File: src/rtl/uart_frame_sender_pkg.sv
// Shared types and constants for the UART word-to-frame sender.
// A frame is SOF, four payload bytes (LSB first) and an XOR checksum
// over the payload bytes only.
package uart_frame_sender_pkg;

   typedef enum logic [1:0] {
      S_IDLE,
      S_LOAD,
      S_SEND,
      S_WAIT
   } state_t;

   localparam int         FRAME_BYTES = 6;
   localparam logic [2:0] SOF_IDX     = 3'd0;
   localparam logic [2:0] CSUM_IDX    = 3'(FRAME_BYTES - 1);
   localparam logic [7:0] DEFAULT_SOF = 8'hA5;

   // Byte at position idx of the frame carrying word; idx 5 is the checksum.
   function automatic logic [7:0] frame_byte(
      input logic [2:0]  idx,
      input logic [31:0] word,
      input logic [7:0]  csum,
      input logic [7:0]  sof
   );
      logic [7:0] b;
      b = csum;
      case (idx)
         SOF_IDX: b = sof;
         3'd1:    b = word[7:0];
         3'd2:    b = word[15:8];
         3'd3:    b = word[23:16];
         3'd4:    b = word[31:24];
         default: b = csum;
      endcase
      return b;
   endfunction

endpackage

File: src/rtl/sync_fifo.sv
// Single-clock FIFO with registered read data.
// A pop presents the head entry on data_o in the following cycle.
// Pushes are refused when full, even if a pop happens in the same cycle.
module sync_fifo #(
   parameter int WIDTH = 32,
   parameter int DEPTH = 8
) (
   input  logic                     clk_i,
   input  logic                     rst_i,
   input  logic                     push_i,
   input  logic [WIDTH-1:0]         data_i,
   input  logic                     pop_i,
   output logic [WIDTH-1:0]         data_o,
   output logic                     full_o,
   output logic                     empty_o,
   output logic [$clog2(DEPTH):0]   count_o
);

   localparam int             AW      = $clog2(DEPTH);
   localparam int             CW      = AW + 1;
   localparam logic [CW-1:0]  DEPTH_C = CW'(DEPTH);

   logic [WIDTH-1:0] mem_q [DEPTH];
   logic [AW-1:0]    wr_ptr_q;
   logic [AW-1:0]    rd_ptr_q;
   logic [CW-1:0]    count_q;
   logic [CW-1:0]    count_d;
   logic [WIDTH-1:0] rd_data_q;
   logic             push_ok;
   logic             pop_ok;

   assign full_o  = (count_q == DEPTH_C);
   assign empty_o = (count_q == '0);
   assign push_ok = push_i && !full_o;
   assign pop_ok  = pop_i && !empty_o;
   assign data_o  = rd_data_q;
   assign count_o = count_q;

   // Occupancy next-state: simultaneous push and pop leaves it unchanged.
   always_comb begin
      // NOTE: every variable assigned here gets a default first so no latch is inferred.
      count_d = count_q;
      case ({push_ok, pop_ok})
         2'b10:   count_d = count_q + 1'b1;
         2'b01:   count_d = count_q - 1'b1;
         default: count_d = count_q;
      endcase
   end

   // Pointers, occupancy and read register; pointers wrap modulo DEPTH.
   always_ff @(posedge clk_i) begin
      // NOTE: non-blocking assignments keep every flop sampling pre-edge values.
      if (rst_i) begin
         wr_ptr_q  <= '0;
         rd_ptr_q  <= '0;
         count_q   <= '0;
         rd_data_q <= '0;
      end else begin
         count_q <= count_d;
         if (push_ok) begin
            wr_ptr_q <= wr_ptr_q + 1'b1;
         end
         if (pop_ok) begin
            rd_ptr_q  <= rd_ptr_q + 1'b1;
            rd_data_q <= mem_q[rd_ptr_q];
         end
      end
   end

   // Storage array write port.
   always_ff @(posedge clk_i) begin
      // NOTE: storage is not reset; pointers and count alone define which entries are valid.
      if (push_ok) begin
         mem_q[wr_ptr_q] <= data_i;
      end
   end

endmodule

File: src/rtl/uart_frame_sender.sv
// Word-to-frame sender driving a byte-level UART transmitter.
// Each queued 32-bit word leaves as SOF, 4 payload bytes LSB first, XOR checksum.
// Optional statistics (frames_sent_o, overflow_o) with UART_FRAME_SENDER_STATS_EN.
module uart_frame_sender
   import uart_frame_sender_pkg::*;
#(
   parameter int         FIFO_DEPTH = 8,
   parameter logic [7:0] SOF_BYTE   = DEFAULT_SOF
) (
   input  logic                          clk_i,
   input  logic                          rst_i,
   input  logic [31:0]                   word_i,
   input  logic                          word_valid_i,
   output logic                          word_ready_o,
   output logic [7:0]                    tx_data_o,
   output logic                          tx_start_o,
   input  logic                          tx_busy_i,
   input  logic                          tx_done_i,
   output logic                          busy_o,
   output logic [$clog2(FIFO_DEPTH):0]   fifo_count_o
`ifdef UART_FRAME_SENDER_STATS_EN
   ,
   output logic [15:0]                   frames_sent_o,
   output logic                          overflow_o
`endif
);

   state_t      state_q;
   state_t      state_d;
   logic [31:0] word_q;
   logic [31:0] word_d;
   logic [7:0]  csum_q;
   logic [7:0]  csum_d;
   logic [2:0]  byte_idx_q;
   logic [2:0]  byte_idx_d;
   logic [7:0]  tx_data_q;
   logic [7:0]  tx_data_d;
   logic [7:0]  next_byte;

   logic        fifo_push;
   logic        fifo_pop;
   logic [31:0] fifo_rd_data;
   logic        fifo_full;
   logic        fifo_empty;

   assign word_ready_o = !fifo_full;
   assign fifo_push    = word_valid_i && word_ready_o;
   assign tx_data_o    = tx_data_q;
   assign busy_o       = (state_q != S_IDLE) || !fifo_empty;

   sync_fifo #(
      .WIDTH (32),
      .DEPTH (FIFO_DEPTH)
   ) u_fifo (
      .clk_i   (clk_i),
      .rst_i   (rst_i),
      .push_i  (fifo_push),
      .data_i  (word_i),
      .pop_i   (fifo_pop),
      .data_o  (fifo_rd_data),
      .full_o  (fifo_full),
      .empty_o (fifo_empty),
      .count_o (fifo_count_o)
   );

   // Frame sequencing: next state, byte staging, checksum and start pulse.
   // The outgoing byte is registered on entry to S_SEND so it is stable
   // when the start pulse fires and holds until the next byte is staged.
   always_comb begin
      state_d    = state_q;
      word_d     = word_q;
      csum_d     = csum_q;
      byte_idx_d = byte_idx_q;
      tx_data_d  = tx_data_q;
      next_byte  = 8'h00;
      fifo_pop   = 1'b0;
      tx_start_o = 1'b0;

      case (state_q)
         S_IDLE: begin
            // Pop now; the registered FIFO read lands during S_LOAD.
            if (!fifo_empty) begin
               fifo_pop = 1'b1;
               state_d  = S_LOAD;
            end
         end

         S_LOAD: begin
            word_d     = fifo_rd_data;
            csum_d     = 8'h00;
            byte_idx_d = SOF_IDX;
            tx_data_d  = SOF_BYTE;
            state_d    = S_SEND;
         end

         S_SEND: begin
            if (!tx_busy_i) begin
               tx_start_o = 1'b1;
               state_d    = S_WAIT;
            end
         end

         S_WAIT: begin
            if (tx_done_i) begin
               if (byte_idx_q == CSUM_IDX) begin
                  state_d = S_IDLE;
               end else begin
                  byte_idx_d = byte_idx_q + 3'd1;
                  next_byte  = frame_byte(byte_idx_d, word_q, csum_q, SOF_BYTE);
                  tx_data_d  = next_byte;
                  // Only payload bytes feed the checksum.
                  if (byte_idx_d != CSUM_IDX) begin
                     csum_d = csum_q ^ next_byte;
                  end
                  state_d = S_SEND;
               end
            end
         end

         default: state_d = S_IDLE;
      endcase
   end

   // Frame state registers with synchronous reset; reset aborts any frame.
   always_ff @(posedge clk_i) begin
      if (rst_i) begin
         state_q    <= S_IDLE;
         word_q     <= '0;
         csum_q     <= '0;
         byte_idx_q <= '0;
         tx_data_q  <= '0;
      end else begin
         state_q    <= state_d;
         word_q     <= word_d;
         csum_q     <= csum_d;
         byte_idx_q <= byte_idx_d;
         tx_data_q  <= tx_data_d;
      end
   end

`ifdef UART_FRAME_SENDER_STATS_EN
   logic [15:0] frames_sent_q;
   logic        overflow_q;
   logic        frame_done;

   assign frame_done    = (state_q == S_WAIT) && tx_done_i && (byte_idx_q == CSUM_IDX);
   assign frames_sent_o = frames_sent_q;
   assign overflow_o    = overflow_q;

   // Completed-frame counter (wraps) and sticky refused-push flag.
   always_ff @(posedge clk_i) begin
      if (rst_i) begin
         frames_sent_q <= '0;
         overflow_q    <= 1'b0;
      end else begin
         if (frame_done) begin
            frames_sent_q <= frames_sent_q + 16'd1;
         end
         if (word_valid_i && !word_ready_o) begin
            overflow_q <= 1'b1;
         end
      end
   end
`endif

endmodule
File: config.mk
export PLATFORM = ihp-sg13g2
export DESIGN_NAME = uart_frame_sender
export DESIGN_NICKNAME = d
export VERILOG_FILES = /design/src/rtl/uart_frame_sender_pkg.sv /design/src/rtl/sync_fifo.sv /design/src/rtl/uart_frame_sender.sv
export SDC_FILE = /design/constraint.sdc
export NUM_CORES = 1
export LEC_CHECK = 0
export ABC_AREA = 1
export BUFFER_PORTS_ARGS = -buffer_cell sg13g2_buf_1
export CELL_PAD_IN_SITES_DETAIL_PLACEMENT = 1
export CELL_PAD_IN_SITES_GLOBAL_PLACEMENT = 1
export CORE_MARGIN = 22
export CORE_UTILIZATION = 53
export CTS_CLUSTER_DIAMETER = 60
export DETAILED_ROUTE_END_ITERATION = 8
export GPL_TIMING_DRIVEN = 0
export HOLD_SLACK_MARGIN = 0.02
export MAX_ROUTING_LAYER = Metal4
export PLACE_DENSITY = 0.9
export SYNTH_ARGS = -nofsm -noshare
export SYNTH_HDL_FRONTEND = slang
export SYNTH_SLANG_ARGS = --single-unit
File: constraint.sdc
create_clock -name clk_i -period 1.74 [get_ports clk_i]
set_input_delay 0.087 -clock clk_i [delete_from_list [all_inputs] [get_ports clk_i]]
set_output_delay 0.087 -clock clk_i [all_outputs]
set_load 0.02 [all_outputs]
==> impl_metrics.toml <==
[power_and_ir_drop]
p_per_area_nw_per_um2 = 833
power_w = 0.0305
clockPowerShare_pct = 23.6
intPower_w = 0.0213
power.share.sequential_pct = 51.4
swShare_pct = 30.1
power.leakage_nw = 1020
pwr-share-comb_pct = 25.0
max-vdd-ir-drop_mv = 34.7
p_switching_w = 0.00918

[die]
die_w_um = 278
tap_cells = 0
io_pins = 52
core_area_sq_um = 53800
die_area_sq_um = 77200
fp-row-count = 61
initial_core_util_pct = 53.9
die_h_um = 278

[clock_tree]
cts_tree = "done"
cts.clk_slew.worst_paths_ps = 30
htree_levels = 3
tritoncts_num_sinks = 351
insertion_delay_ps = 340
cts_buffers = 55
clock_path_buffers = 3
root_buffer = "buf_8"

[grt]
overflow = 0
grt_pass1_wl_mm = 142
track_usage_pct = 22.8
grt_pass1_vias = 16171
antenna_found_initial = 0
grt_max_degree = 9

[sta]
slew_headroom_pct = 82.6
worst_pin_slew_ps = 437
period_share_pct = 102
finalCriticalPeriod_ps = 1770
final_max_slew_viol_count = 0
setup_viol = 3
finalHoldViolCount = 0
drv_fanout = 0
setup_tns_ps = -66.6
layout_setup_ws_ps = -26.1
fin_skew_ps = 12.6
max_freq_mhz = 566

[detailed_routing]
drt-initial-drc-count = 2191
drt-wirelength-per-cell_um = 44.3
drc_errors = 0
vias = 17387
vias_per_cell = 7.21
first_pass_iters = 5
antenna_left = 0
drt-total-wl_mm = 107
wl_metal3_mm = 41.5
metal2_length_mm = 49.1
dr_wl_metal4_mm = 16.2

[critical_path]
worst_setup_path_end_kind = "register"
crit_slowest_cell = "dfrbpq_2"
crit_family = "buffers and inverters"
worstPathMaxFanout = 8
critPathMaxStageDelay_ps = 190
required_ps = 1900
critical_path_arrival_ps = 1930
start_kind = "register"
critical_path_class = "reg2reg"
crit_chain = "buf_8, nor2_2, nand3_1, nand2_2, buf_1, nor2_2, inv_2, nor3_1, buf_4, buf_8, buf_2, buf_4, nand2_1, o21ai_1"
cp.buffers_inverters = 7

[logic_synthesis]
synth_most_common_cell = "dfrbpq_1"
yosysTopAreaCell = "dfrbpq_1"
synth.area.top_cells = "dfrbpq_1 (59%), o21ai_1 (10%), nand2_1 (8.1%)"
yosysTopAreaCellShare_pct = 59.4
yosysSeqAreaShare_pct = 59.4
synth_cell_types = 28
synthesis.area_sq_um = 29000
yosys_warnings = 1
syn_inst = 1776
synthFlopType = "dfrbpq_1"
synthTopCellsByCount = "dfrbpq_1 (351), nand2_1 (324), o21ai_1 (321)"
synth.avg_cell_area_sq_um = 16.3
synth-seq-cells = 351

[place]
placedCellCount = 2297
place.gp.congestion = 0.599
io_buffers = 50
place_hpwl_mm = 62.1
dpl-instance-area_sq_um = 32700

[cells_and_area]
syn_to_final_growth_pct = 26.2
n_antenna_cell = 0
final_cells = 2410
fin_area_sq_um = 36600
drive_gt1_share_pct = 9.38
final_nets = 2436

[min_path]
hp-class = "in2reg"

[run_status]
failed_checks = "negative setup slack"
status = "complete, but fails checks"

[job]
max-cap-violations = 0
## metal layers
layer   part of all wire [%]  vias up  global-route usage [%]
Metal1                     -     7144                       -
Metal2                    46     8579                    42.2
Metal3                    39     1664                    22.8
Metal4                    15        0                    3.41
Metal5                     0        -                       -
## layout by cell type (no fill, tap or decap), drive strengths merged
cell type,Yosys,routed
a21oi,190,190
a221oi,11,11
a22oi,32,32
and2,2,2
and3,1,1
buf,125,368
dfrbpq,351,351
dlygate4sd3,0,31
inv,131,141
nand2,326,326
nand2b,62,62
nand3,114,114
nand4,3,3
nor2,77,77
nor2b,9,9
nor3,13,13
nor4,3,3
o21ai,321,321
tiehi,1,351
xnor2,3,3
xor2,1,1
## power by group through the flow
stage	logic [W]	clock network, W	registers, W
floorplan	0.00373	0	0.0151
global placement	0.00557	0	0.0153
detailed placement	0.00619	0	0.0154
CTS	0.00668	0.00690	0.0154
global route	0.00801	0.00732	0.0158
finish	0.00763	0.00718	0.0157
## timing repair
| action | in CTS | in global routing |
|---|---|---|
| endpoints found under the hold margin | 31 | 0 |
| hold buffers | 31 | 0 |
| setup buffers | 2 | 13 |
| pin swaps | 6 | 13 |
| setup endpoints to repair | 190 | 233 |
| resized for setup | 101 | 93 |
## path summary, 6_finish.rpt
check                        end           startpoint  slack, ps  cells after the start
max           u_fifo.mem_q[5][4]    u_fifo.count_o[0]        -30                     14
max reg2reg   u_fifo.mem_q[5][4]    u_fifo.count_o[0]        -30                     14
min reg2reg  u_fifo.mem_q[1][23]  u_fifo.mem_q[1][23]        290                      2
min          u_fifo.mem_q[2][21]           word_i[21]         70                      3
## final cells by class
class                      instances  area, sq um
clock buffer                      58         2410
tie                              351         2550
fill                            3443        17200
multi-input combinational       1168        10100
buffer                           124         1150
sequential                       351        17200
inverter                         131          726
timing repair buffer             217         2370
clock inverter                    10         61.7
## flip-flops by register name, indices dropped and copies added (netlist names)
register         cells
csum_q               8
u_fifo.mem_q       256
u_fifo.count_o       4
state_q              2
u_fifo.rd_ptr_q      3
tx_data_o            8
word_q              32
u_fifo.data_o       32
u_fifo.wr_ptr_q      3
byte_idx_q           3
## worst register-to-register path, stage delays in order, from the launching register on
cell      delay, ps
dfrbpq_2        190
buf_8            80
nor2_2           40
nand3_1          50
nand2_2         100
buf_1           100
nor2_2          100
inv_2            60
nor3_1          150
buf_4           160
buf_8           110
buf_2           120
buf_4           140
nand2_1         100
o21ai_1         110
## logic make-up after synthesis
| family | Yosys count | synth area share, % |
|---|---|---|
| AND/OR/NAND/NOR | 610 | 16.8 |
| other | 1 | 0.0251 |
| XOR/XNOR | 4 | 0.200 |
| AO/OA/AOI/OAI | 554 | 17.8 |
| buffers and inverters | 256 | 5.89 |
| flip-flops | 351 | 59.4 |
## metrics by stage
stage	worst slack [ps]	hold WS [ps]	utilization [%]
floorplan	327	186	-
global placement	-71.0	259	59.3
detailed placement	-652	266	60.9
CTS	-34.0	55.2	67.1
global route	-94.2	67.0	68.0
finish	-26.1	65.8	68.0
No activity file was read; power rests on OpenSTA's default activity.
